File: src/rtl/muldiv_seq.sv
// muldiv_seq: multi-cycle MULT/MULTU/DIV/DIVU sequencer.
// It runs radix-2 shift-add multiply or restoring divide, one bit per cycle.
// While an op is in flight it stalls the PC. When the result is ready it
// pulses hilo_we for one cycle.
module muldiv_seq #(
  parameter int WIDTH = 32
) (
  input  logic             clock,
  input  logic             reset,
  input  logic             op_valid,
  input  logic             op_div,
  input  logic             op_sign,
  input  logic [WIDTH-1:0] op_a,
  input  logic [WIDTH-1:0] op_b,
  input  logic             flush,
  output logic             stall,
  output logic             busy,
  output logic             hilo_we,
  output logic [WIDTH-1:0] hi_out,
  output logic [WIDTH-1:0] lo_out,
  output logic             div_zero
);

  localparam int CW = (WIDTH > 1) ? $clog2(WIDTH) : 1;

  typedef enum logic [2:0] {IDLE, PREP, RUN, FIX, DONE} state_t;

  typedef struct packed {
    logic             div;
    logic             sign;
    logic [WIDTH-1:0] a;
    logic [WIDTH-1:0] b;
  } op_t;

  state_t             st, st_nx;
  op_t                op_q;
  logic [CW-1:0]      cnt;
  logic [WIDTH-1:0]   ma, mb;       // operand magnitudes
  logic               sgn_a, sgn_x; // dividend sign, result sign
  logic [2*WIDTH-1:0] acc;          // mul: {hi, multiplier}; div: {rem, dividend/quotient}

  logic [WIDTH-1:0]   abs_a, abs_b;
  logic [WIDTH:0]     mul_sum;
  logic [WIDTH+1:0]   div_diff;
  logic [2*WIDTH-1:0] acc_nx;
  logic [2*WIDTH-1:0] prod_fix;
  logic [WIDTH-1:0]   q_fix, r_fix;

  // Magnitudes of the latched operands (identity for unsigned ops)
  always_comb begin
    abs_a = (op_q.sign && op_q.a[WIDTH-1]) ? -op_q.a : op_q.a;
    abs_b = (op_q.sign && op_q.b[WIDTH-1]) ? -op_q.b : op_q.b;
  end

  // One iteration step.
  // mul: add-then-shift-right.
  // div: shift-left, trial subtract, restore on borrow.
  always_comb begin
    mul_sum  = {1'b0, acc[2*WIDTH-1:WIDTH]} + (acc[0] ? {1'b0, ma} : '0);
    div_diff = {1'b0, acc[2*WIDTH-1:WIDTH], acc[WIDTH-1]} - {2'b00, mb};
    if (op_q.div) begin
      if (!div_diff[WIDTH+1])
        acc_nx = {div_diff[WIDTH-1:0], acc[WIDTH-2:0], 1'b1};
      else
        acc_nx = {acc[2*WIDTH-2:0], 1'b0};
    end else begin
      acc_nx = {mul_sum, acc[WIDTH-1:1]};
    end
  end

  // Sign fix-up of the unsigned result
  always_comb begin
    prod_fix = sgn_x ? -acc : acc;
    q_fix    = sgn_x ? -acc[WIDTH-1:0] : acc[WIDTH-1:0];
    r_fix    = sgn_a ? -acc[2*WIDTH-1:WIDTH] : acc[2*WIDTH-1:WIDTH];
  end

  // Next-state logic and handshake outputs; flush overrides everything
  always_comb begin
    st_nx   = st;
    stall   = 1'b0;
    busy    = 1'b1;
    hilo_we = 1'b0;
    case (st)
      IDLE: begin
        busy  = 1'b0;
        stall = op_valid;
        if (op_valid) st_nx = PREP;
      end
      PREP: begin
        stall = 1'b1;
        st_nx = RUN;
      end
      RUN: begin
        stall = 1'b1;
        if (cnt == CW'(WIDTH-1)) st_nx = FIX;
      end
      FIX: begin
        stall = 1'b1;
        st_nx = DONE;
      end
      DONE: begin
        hilo_we = ~flush;
        st_nx   = IDLE;
      end
      default: begin
        busy  = 1'b0;
        st_nx = IDLE;
      end
    endcase
    if (flush) st_nx = IDLE;
  end

  // State register
  always_ff @(posedge clock or negedge reset) begin
    if (!reset) st <= IDLE;
    else        st <= st_nx;
  end

  // Datapath: latch on accept, condition operands, iterate, publish result
  always_ff @(posedge clock or negedge reset) begin
    if (!reset) begin
      op_q     <= '0;
      cnt      <= '0;
      ma       <= '0;
      mb       <= '0;
      sgn_a    <= 1'b0;
      sgn_x    <= 1'b0;
      acc      <= '0;
      hi_out   <= '0;
      lo_out   <= '0;
      div_zero <= 1'b0;
    end else begin
      case (st)
        IDLE: if (op_valid && !flush) begin
          op_q     <= '{div: op_div, sign: op_sign, a: op_a, b: op_b};
          div_zero <= 1'b0;
        end
        PREP: begin
          ma    <= abs_a;
          mb    <= abs_b;
          sgn_a <= op_q.sign & op_q.a[WIDTH-1];
          sgn_x <= op_q.sign & (op_q.a[WIDTH-1] ^ op_q.b[WIDTH-1]);
          acc   <= op_q.div ? {{WIDTH{1'b0}}, abs_a} : {{WIDTH{1'b0}}, abs_b};
          cnt   <= '0;
        end
        RUN: begin
          acc <= acc_nx;
          cnt <= cnt + CW'(1);
        end
        FIX: if (!flush) begin
          if (op_q.div && op_q.b == '0) begin
            lo_out   <= '1;
            hi_out   <= op_q.a;
            div_zero <= 1'b1;
          end else if (op_q.div) begin
            lo_out <= q_fix;
            hi_out <= r_fix;
          end else begin
            lo_out <= prod_fix[WIDTH-1:0];
            hi_out <= prod_fix[2*WIDTH-1:WIDTH];
          end
        end
        default: ;
      endcase
    end
  end

endmodule

File: config.mk
export PLATFORM = asap7
export DESIGN_NAME = muldiv_seq
export DESIGN_NICKNAME = d
export VERILOG_FILES = /design/src/rtl/muldiv_seq.sv
export SDC_FILE = /design/constraint.sdc
export NUM_CORES = 1
export LEC_CHECK = 0
export ABC_CLOCK_PERIOD_IN_PS = 970
export CORE_ASPECT_RATIO = 1.4
export CORE_UTILIZATION = 60
export CORNER = BC
export DETAILED_ROUTE_END_ITERATION = 10
export DONT_BUFFER_PORTS = 1
export PLACE_DENSITY = 0.88
export SLEW_MARGIN = 15
export SYNTH_ARGS = -nofsm -noshare
export SYNTH_HDL_FRONTEND = slang
export SYNTH_SLANG_ARGS = --single-unit
File: constraint.sdc
# times in ps, capacitances in fF
create_clock -name clock -period 970 [get_ports clock]
set_input_delay 0 -clock clock [delete_from_list [all_inputs] [get_ports clock]]
set_output_delay 0 -clock clock [all_outputs]
set_load 2 [all_outputs]
==> flow_metrics.py, run 1 <==
metrics = {
    "route": {
        "drt_first_pass_iters": 4,
        "wl_um": 10100,
        "highest_layer": "M7",
        "vias": 28396,
        "wl_m2_um": 2370,
        "drc": 0,
        "viasPerCell": 8.76,
        "m3_length_um": 5140,
        "drt_iter0_drc": 887,
        "ant_nets": 0,
        "route.m4.wl_um": 1620,
        "post_drt_wl_per_cell_um": 3.11,
    },
    "clock_tree": {
        "cts_root_buffer": "BUFx8",
        "cts_tree": "done",
        "cts_hold_buf": 425,
        "cts_setup_buffers": 0,
        "clockBufferDepth": 3,
        "cts_resized": 0,
        "cts_buffers": 15,
        "htreeDepth": 1,
        "clk_latency_ps": 72,
        "clk_pin_slew_ps": 22,
        "cts.sinks": 269,
    },
    "yosys": {
        "yosysWarningCount": 1,
        "ys_types": 51,
        "synth_comb_area_leader": "compound AO/OA/AOI/OAI gates",
        "syn_area_um2": 328,
        "ys_ff_latch": 269,
        "avgSynthCellArea_um2": 0.131,
        "yosys.area_share.simple_pct": 23.3,
        "ys.flop_type": "DFFASRHQNx1",
        "synth_cells": 2507,
        "synth-adder-area-share_pct": 1.37,
        "yosysSeqAreaShare_pct": 31.1,
        "synth_xor_area_share_pct": 12.5,
        "synth_compound_area_share_pct": 24.6,
        "synthArstFlopShare_pct": 100,
    },
    "worst_setup_path": {
        "slowest_delay_ps": 95,
        "cp_num_buf_inv": 0,
        "critical_path.max_fanout": 37,
        "r2r_cells": 9,
        "arrival_ps": 500,
        "slowest_stage": "AND3x1",
        "crit_path_frequent_cell": "AND5x2",
        "worstSetupPathType": "flop to flop",
        "startpoint_type": "flop",
        "cp.depth": 9,
        "cp.required_ps": 1023,
        "cp-end-kind": "flop",
        "crit_chain": "AND5x2 -> AND3x2 -> AND3x1 -> AND5x2 -> AND5x2 -> AND3x2 -> AND3x1 -> OA211x2 -> AO21x2",
        "r2r_setup_slack_ps": 523,
        "critical-path-top-delay-family": "simple AND/OR/NAND/NOR gates",
    },
    "global_route": {
        "grt_pass1_wl_um": 14600,
        "grt_start_max_net_pins": 268,
        "grtUsageTotal_pct": 18.1,
        "grt_pass1_vias": 24912,
        "grt_overflow_total": 0,
    },
    "timing": {
        "worst_slack_ps": 523,
        "finalCritPeriodShare_pct": 46.1,
        "rsz0062_at_grt": "no",
        "final_hold_viol_count": 2,
        "finalSetupViolations": 0,
        "hold_ws_ps": -1.11,
        "worstMarginPinSlew_ps": 340,
        "period_minus_slack_ps": 447,
        "fin_setup_tns_ps": 0,
        "skew_ps": 9.20,
        "max_freq_mhz": 2240,
        "drv_slew": 30,
        "slew_headroom_pct": -6.31,
    },
    "layout": {
        "fin_nets": 3103,
        "layout_commonest_cell": "BUFx2",
        "diodes": 0,
        "final_cell_mix": "427 x BUFx2, 340 x AO21x1, 269 x DFFASRHQNx1, 269 x TIEHIx1, 197 x XNOR2x2",
        "drive_above_1_share_pct": 40.0,
        "instances_no_fill": 3242,
        "syn_to_final_growth_pct": 12.5,
        "final_area_um2": 369,
    },
    "floorplan": {
        "die_w_um": 21.8,
        "pin_count": 138,
        "dieArea_um2": 645,
        "rows": 102,
        "die_h_um": 29.7,
        "core_um2": 543,
        "initial_core_util_pct": 60.4,
    },
    "status": {
        "violations": "hold timing, slew limit",
        "status": "finished, violations left",
    },
    "power_and_ir_drop": {
        "peakVddDrop_mv": 4.01,
        "p_per_area_nw_per_um2": 10800,
        "p_leak_uw": 0.214,
    },
    "worst_hold_path": {
        "min_path_type": "input pin to flop",
        "min_path_cells": 7,
    },
    "placement": {
        "gp_routability_congestion": 0.654,
        "pre_cts_slack_ps": 547,
        "dp_cells": 2792,
        "port_buffers": 0,
        "placed_area_um2": 332,
        "hpwl_um": 6350,
    },
    "flow_run": {
        "drv_cap": 0,
    },
}
## registers in the layout (all words and copies together) (netlist names)
name,count
op_q,66
acc,64
hi_out,32
lo_out,32
ma,32
mb,32
cnt,5
st,3
div_zero,1
sgn_a,1
sgn_x,1
## per-stage QoR
stage               power [uW]  util [%]
floorplan                 3150         -
global placement          3390      61.2
detailed placement        3420      61.2
CTS                       3850      67.9
global route              4020      68.0
finish                    3970      68.0
## kinds of logic (layout without fill, tap and decap cells)
logic type | Yosys count | after routing
fa+ha+maj | 33 | 33
compound gates | 741 | 741
flops | 269 | 269
other cells | 1 | 269
simple gates | 820 | 820
buf+inv | 388 | 651
xor+xnor | 255 | 255
## worst min-delay path, stage by stage
cell	delay, ps
BUFx2	10
BUFx2	12
BUFx2	12
AO21x1	13
BUFx2	12
BUFx2	12
BUFx2	12
## where the power goes
part           total (uW)  switching, uW  internal [uW]
Combinational        2670           1240           1430
Sequential            991            355            636
Clock                 308            158            149
## routing by layer
layer	global-route usage [%]	vias up
M1	-	9486
M2	33.4	14819
M3	39.0	3466
M4	5.65	597
M5	10.0	20
M6	0.0193	8
M7	0.497	-
## cell type report
| cell class | instances | area, um^2 |
|---|---|---|
| Fill cell | 2216 | 174 |
| Clock inverter | 4 | 0.394 |
| Timing Repair Buffer | 437 | 33.0 |
| Tie cell | 269 | 11.8 |
| Inverter | 190 | 8.37 |
| Clock buffer | 20 | 5.10 |
| Sequential cell | 269 | 102 |
| Tap cell | 204 | 5.95 |
| Multi-Input combinational cell | 1849 | 202 |
## cell usage after synthesis, types with 57 or more instances
| cell | n | area share (%) |
|---|---|---|
| NAND2x1 | 77 | 2.1 |
| AND2x2 | 153 | 4.1 |
| OR2x2 | 80 | 2.1 |
| DFFASRHQNx1 | 269 | 31 |
| XNOR2x2 | 197 | 9.6 |
| INVx1 | 187 | 2.5 |
| OR3x1 | 67 | 1.8 |
| OA211x2 | 72 | 2.6 |
| BUFx2 | 182 | 4.0 |
| AND3x1 | 137 | 3.7 |
| AO221x1 | 57 | 2.5 |
| OA21x2 | 103 | 3.2 |
| AO21x1 | 340 | 9.1 |
| NOR2x1 | 178 | 4.7 |
## worst paths after layout
path / start / endpoint
max in group asynchronous: reset / hi_out[16]
max: op_q[0] / hi_out[16]
min: op_a[9] / op_q[41]
min reg2reg: lo_out[23] / lo_out[23]
min in group asynchronous: reset / st[1]
max reg2reg: op_q[0] / hi_out[16]
No activity file was read; power rests on OpenSTA's default activity.
==> run 2, diff against run 1 <==
--- a/config.mk
+++ b/config.mk
@@ -5,7 +5,7 @@
 export SDC_FILE = /design/constraint.sdc
 export NUM_CORES = 1
 export LEC_CHECK = 0
-export ABC_CLOCK_PERIOD_IN_PS = 970
+export ABC_CLOCK_PERIOD_IN_PS = 455
 export CORE_ASPECT_RATIO = 1.4
 export CORE_UTILIZATION = 60
 export CORNER = BC
==> constraint.sdc (replaced) <==
# times in ps, capacitances in fF
create_clock -name clock -period 455 [get_ports clock]
set_input_delay 0 -clock clock [delete_from_list [all_inputs] [get_ports clock]]
set_output_delay 0 -clock clock [all_outputs]
set_load 2 [all_outputs]
==> run 2 against run 1 <==
Final cell count grew 2.3%. Register-to-register slack lost 480 ps. Clock power grew 140%. Wire length grew 1.4%. Hold slack gained 2.6 ps. The run ends with slew limit unresolved. Sequential power grew 100%. Cell area grew 2.0%. Clock skew grew 4.1 ps. Non-clock buffer count grew 72. Largest power group unchanged. Setup slack lost 480 ps. Via count grew 1.5%. Die area is the same.
==> flow_metrics.py, run 2 (synthesis gave the netlist of run 1 again) <==
metrics = {
    "timing": {
        "fin_setup_tns_ps": 0,
        "max_freq_mhz": 2430,
        "drv_slew": 52,
        "skew_ps": 13.3,
        "hold_ws_ps": 1.44,
        "final_hold_viol_count": 0,
        "finalSetupViolations": 0,
        "period_minus_slack_ps": 411,
        "slew_headroom_pct": -14.6,
        "worstMarginPinSlew_ps": 367,
        "finalCritPeriodShare_pct": 90.4,
        "rsz0062_at_grt": "no",
    },
    "power_and_ir_drop": {
        "switching_power_uw": 3760,
        "total_power_uw": 8560,
        "p_leak_uw": 0.221,
        "internal_power_uw": 4800,
        "pwr-share-comb_pct": 67.9,
        "power.share.clock_pct": 8.6,
        "swShare_pct": 43.9,
        "p_per_area_nw_per_um2": 22700,
        "peakVddDrop_mv": 9.72,
        "seqPwrFrac_pct": 23.5,
    },
    "global_route": {
        "grt_start_max_net_pins": 268,
        "grt_overflow_total": 0,
        "globalRoutem4Util_pct": 5.42,
        "grtUsageTotal_pct": 18.4,
        "grt.m2_usage_pct": 32.8,
        "m3_usage_pct": 40.4,
        "gr-max-usage-layer": "M3",
        "grt_pass1_wl_um": 14900,
        "grt_pass1_vias": 25825,
    },
    "route": {
        "drt_first_pass_iters": 8,
        "viasPerCell": 8.69,
        "wl_m2_um": 2360,
        "post_drt_wl_per_cell_um": 3.08,
        "drt_iter0_drc": 1158,
        "drc": 0,
        "m3_length_um": 5220,
        "ant_nets": 0,
        "route.m4.wl_um": 1590,
        "vias": 28817,
        "wl_um": 10200,
    },
    "placement": {
        "gp_routability_congestion": 0.657,
        "port_buffers": 0,
        "hpwl_um": 6480,
    },
    "worst_setup_path": {
        "cp.required_ps": 508,
        "cp-startpoint": "op_q[0]",
        "r2r-end": "lo_out[30]",
        "startpoint_type": "flop",
        "r2r_setup_slack_ps": 44,
        "r2r-start": "op_q[0]",
        "worstSetupPathType": "flop to flop",
        "r2r_cells": 10,
        "arrival_ps": 464,
        "cp-end-kind": "flop",
        "critical_path.max_fanout": 16,
    },
    "clock_tree": {
        "cts_resized": 0,
        "cts_buffers": 16,
        "cts_tree": "done",
        "htreeDepth": 1,
        "cts.sinks": 269,
        "cts_setup_buffers": 0,
        "clk_latency_ps": 76,
        "clk_pin_slew_ps": 19,
        "clockBufferDepth": 3,
        "cts_root_buffer": "BUFx8",
    },
    "status": {
        "status": "finished, violations left",
        "violations": "slew limit",
    },
    "layout": {
        "fin_nets": 3176,
        "final_cell_mix": "461 x BUFx2, 340 x AO21x1, 269 x DFFASRHQNx1, 269 x TIEHIx1, 197 x XNOR2x2",
        "layout_commonest_cell": "BUFx2",
        "largest-register": "op_q",
        "drive_above_1_share_pct": 41.4,
        "top_regs": "op_q (66), acc (64)",
        "largest_register_ffs": 66,
        "syn_to_final_growth_pct": 14.8,
        "diodes": 0,
    },
    "floorplan": {
        "pin_count": 138,
        "die_w_um": 21.8,
        "rows": 102,
        "initial_core_util_pct": 60.4,
        "die_h_um": 29.7,
        "core_um2": 543,
        "dieArea_um2": 645,
    },
    "worst_hold_path": {
        "min-delay-start": "op_a[17]",
        "min_path_cells": 7,
        "min_to": "op_q[49]",
        "min_path_type": "input pin to flop",
    },
    "flow_run": {
        "drv_cap": 0,
    },
}
[run 2: cell types whose count changed in the layout (fill, tap and decap cells not counted), sizes merged]
cell     change
CKINVDC      +3
BUF         +73
INV          -1
[run 2: layer usage]
layer	up-vias	part of all wire (%)
M2	14939	23
M3	3537	51
M4	660	16
M7	-	0.42
M6	16	0.32
M5	32	9.5
M1	9633	-
[run 2: how the worst max path moves through the flow]
stage	end	slack, ps	cells after the start
after global routing	lo_out[23]	36	10
after floorplan	acc[61]	0.5	19
after CTS	lo_out[23]	62	10
after detailed placement	lo_out[30]	68	10
after global placement	lo_out[30]	75	10
final	lo_out[30]	44	10
[run 2: what timing repair did]
| action | CTS | global route |
|---|---|---|
| hold endpoints to repair | 348 | 1 |
| endpoints found under the setup margin | 0 | 0 |
| hold buffers | 460 | 1 |
[run 2: worst max-delay path, cell delays in order (launching register included)]
cell	delay (ps)
DFFASRHQNx1	65
AND5x2	35
AND3x2	27
AND2x2	20
AND4x1	29
AND5x1	37
AND4x1	29
AND5x2	52
NOR2x2	34
BUFx3	36
AOI22x1	16
[run 2: final cells by class]
type	count	area (um^2)
Inverter	190	8.37
Clock inverter	6	1.33
Multi-Input combinational cell	1849	202
Tie cell	269	11.8
Clock buffer	21	5.80
Tap cell	204	5.95
Sequential cell	269	102
Fill cell	2167	166
Timing Repair Buffer	509	38.8
[run 2: power by group through the flow]
stage          registers, uW  clock network (uW)  logic (uW)
6_report                2010                 737        5810
5_1_grt                 2030                 752        5910
3_5_place_dp            1990                   0        5320
2_1_floorplan           1700                   0        5020
3_3_place_gp            1980                   0        5260
4_1_cts                 1980                 721        5610
[run 2: per-stage QoR]
stage,setup WS (ps),instance area (um^2),util [%],instances
4_1_cts,62.0,376,69.3,3315
5_1_grt,35.9,376,69.4,3317
3_5_place_dp,68.2,335,61.8,2828
6_report,43.9,376,69.4,3317
2_1_floorplan,0.504,340,-,2775
3_3_place_gp,74.8,335,61.8,2828
==> run 3, diff against run 2 <==
--- a/config.mk
+++ b/config.mk
@@ -5,8 +5,9 @@
 export SDC_FILE = /design/constraint.sdc
 export NUM_CORES = 1
 export LEC_CHECK = 0
-export ABC_CLOCK_PERIOD_IN_PS = 455
+export ABC_CLOCK_PERIOD_IN_PS = 440
 export CORE_ASPECT_RATIO = 1.4
+export CORE_MARGIN = 1
 export CORE_UTILIZATION = 60
 export CORNER = BC
 export DETAILED_ROUTE_END_ITERATION = 10
==> constraint.sdc (replaced) <==
# times in ps, capacitances in fF
create_clock -name clock -period 440 [get_ports clock]
set_input_delay 0 -clock clock [delete_from_list [all_inputs] [get_ports clock]]
set_output_delay 0 -clock clock [all_outputs]
set_load 2 [all_outputs]
==> run 3 against run 2 <==
Setup slack got worse by 29 ps. Utilization decreased by 0.17 points. Cell area fell by 0.25%. The flow finishes with violations (hold timing, slew limit). Via count fell by 0.35%. Largest cell class unchanged. Global-route usage decreased by 0.13 points. Register-to-register slack got worse by 29 ps. First-iteration DRC count shrank 4.0%. Sequential power up 3%. Non-clock buffer count down 1. Clock skew down 2.7 ps.
==> flow_metrics.py, run 3 (synthesis gave the netlist of run 1 again) <==
metrics = {
    "power_and_ir_drop": {
        "swShare_pct": 44.0,
        "peakVddDrop_mv": 8.36,
        "pwr-share-comb_pct": 68.8,
        "power.share.clock_pct": 7.7,
        "switching_power_uw": 3860,
        "internal_power_uw": 4920,
        "p_leak_uw": 0.221,
        "p_per_area_nw_per_um2": 23400,
        "seqPwrFrac_pct": 23.5,
    },
    "layout": {
        "nFillCells": 2185,
        "layout_commonest_cell": "BUFx2",
        "instances_no_fill": 3315,
        "final_cell_mix": "456 x BUFx2, 340 x AO21x1, 269 x DFFASRHQNx1, 269 x TIEHIx1, 197 x XNOR2x2",
        "largest-register": "op_q",
        "regArea_um2": 102,
        "fin_nets": 3174,
        "final_area_um2": 376,
        "largest_register_ffs": 66,
        "syn_to_final_growth_pct": 14.5,
        "diodes": 0,
        "multiInputGateArea_um2": 202,
        "top_regs": "op_q (66), acc (64)",
        "drive_above_1_share_pct": 41.4,
    },
    "status": {
        "status": "finished, violations left",
        "violations": "hold timing, slew limit",
    },
    "placement": {
        "dp_cells": 2834,
        "placed_area_um2": 336,
        "pre_cts_slack_ps": 53.8,
        "port_buffers": 0,
        "gp_routability_congestion": 0.653,
        "hpwl_um": 6530,
    },
    "global_route": {
        "grt_start_max_net_pins": 268,
        "grtUsageTotal_pct": 18.2,
        "grt_overflow_total": 0,
        "grt_pass1_wl_um": 14800,
        "grt_pass1_vias": 25635,
    },
    "floorplan": {
        "rows": 102,
        "core_um2": 543,
        "die_w_um": 21.8,
        "die_h_um": 29.7,
        "initial_core_util_pct": 60.4,
        "pin_count": 138,
        "dieArea_um2": 645,
    },
    "route": {
        "drt_first_pass_iters": 6,
        "viasPerCell": 8.66,
        "ant_nets": 0,
        "wl_um": 10100,
        "drt_iter0_drc": 1112,
        "vias": 28715,
        "drc": 0,
        "post_drt_wl_per_cell_um": 3.05,
    },
    "flow_run": {
        "drv_cap": 0,
    },
    "timing": {
        "worst_slack_ps": 14.4,
        "finalSetupViolations": 0,
        "slew_headroom_pct": -1.95,
        "period_minus_slack_ps": 426,
        "worstMarginPinSlew_ps": 326,
        "fin_setup_tns_ps": 0,
        "rsz0062_at_grt": "no",
        "hold_ws_ps": -0.802,
        "max_freq_mhz": 2350,
        "drv_slew": 24,
        "finalCritPeriodShare_pct": 96.7,
        "skew_ps": 10.6,
        "final_hold_viol_count": 5,
    },
    "worst_setup_path": {
        "cp.required_ps": 490,
        "worstSetupPathType": "flop to flop",
        "arrival_ps": 476,
        "startpoint_type": "flop",
        "critical_path.max_fanout": 16,
        "cp-end-kind": "flop",
        "cp-startpoint": "op_q[0]",
        "r2r-start": "op_q[0]",
    },
    "clock_tree": {
        "clockBufferDepth": 3,
        "htreeDepth": 1,
        "cts_root_buffer": "BUFx8",
        "cts_buffers": 15,
        "cts_tree": "done",
        "cts_setup_buffers": 0,
        "clk_pin_slew_ps": 26,
        "cts_resized": 0,
        "clk_latency_ps": 73,
        "cts.sinks": 269,
    },
    "worst_hold_path": {
        "min-delay-start": "op_a[19]",
        "min_path_type": "input pin to flop",
    },
}
run 3: layer usage:
layer | wire length, um | GRT usage (%) | up-vias
M7 | 52 | 0.813 | -
M5 | 887 | 9.68 | 39
M2 | 2350 | 32.8 | 14980
M1 | - | - | 9632
M6 | 34 | 0.318 | 18
M3 | 5260 | 40.6 | 3416
M4 | 1520 | 5.05 | 630
run 3: area by class of cell:
type,count,area share [%]
clock buffer,20,1.33
inverter,190,2.23
timing repair buffer,508,10.5
clock inverter,6,0.155
multi-input combinational,1849,53.9
tie,269,3.13
sequential,269,27.2
tap,204,1.58
run 3: through the flow:
step	utilization [%]	hold WS, ps	power, uW
global placement	61.9	-16.2	7500
detailed placement	61.9	-16.2	7590
finish	69.2	-0.802	8780
CTS	69.0	0.00493	8530
floorplan	-	-16.9	6960
global route	69.2	0.230	8920
run 3: worst max-delay path, stage by stage, from the launching register on:
cell         delay [ps]
DFFASRHQNx1          65
AND5x2               35
AND3x2               26
AND2x2               19
AND4x1               31
AND5x1               39
AND4x1               27
AND5x2               46
NOR2x2               36
BUFx3                34
AOI22x1              17
run 3: power by group through the flow:
| stage | Combinational, uW | Clock (uW) | Sequential [uW] |
|---|---|---|---|
| floorplan | 5190 | 0 | 1760 |
| global placement | 5470 | 0 | 2030 |
| detailed placement | 5540 | 0 | 2040 |
| CTS | 5840 | 661 | 2030 |
| global route | 6140 | 694 | 2080 |
| finish | 6040 | 678 | 2070 |
run 3: path summary, 6_finish.rpt:
check / endpoint / cells after the start / slack, ps
worst max-delay path: lo_out[22] / 10 / 14
worst min-delay path: op_q[51] / 7 / -0.8
worst max register to register: lo_out[22] / 10 / 14
worst min register to register: lo_out[23] / 1 / 39
max in group asynchronous: op_q[7] / 9 / 277
min in group asynchronous: st[1] / 7 / -0.7
run 3: what timing repair did:
item                       4_1_cts  5_1_grt
setup endpoints to repair        0        0
hold endpoints to repair       366        0
hold buffers                   453        0
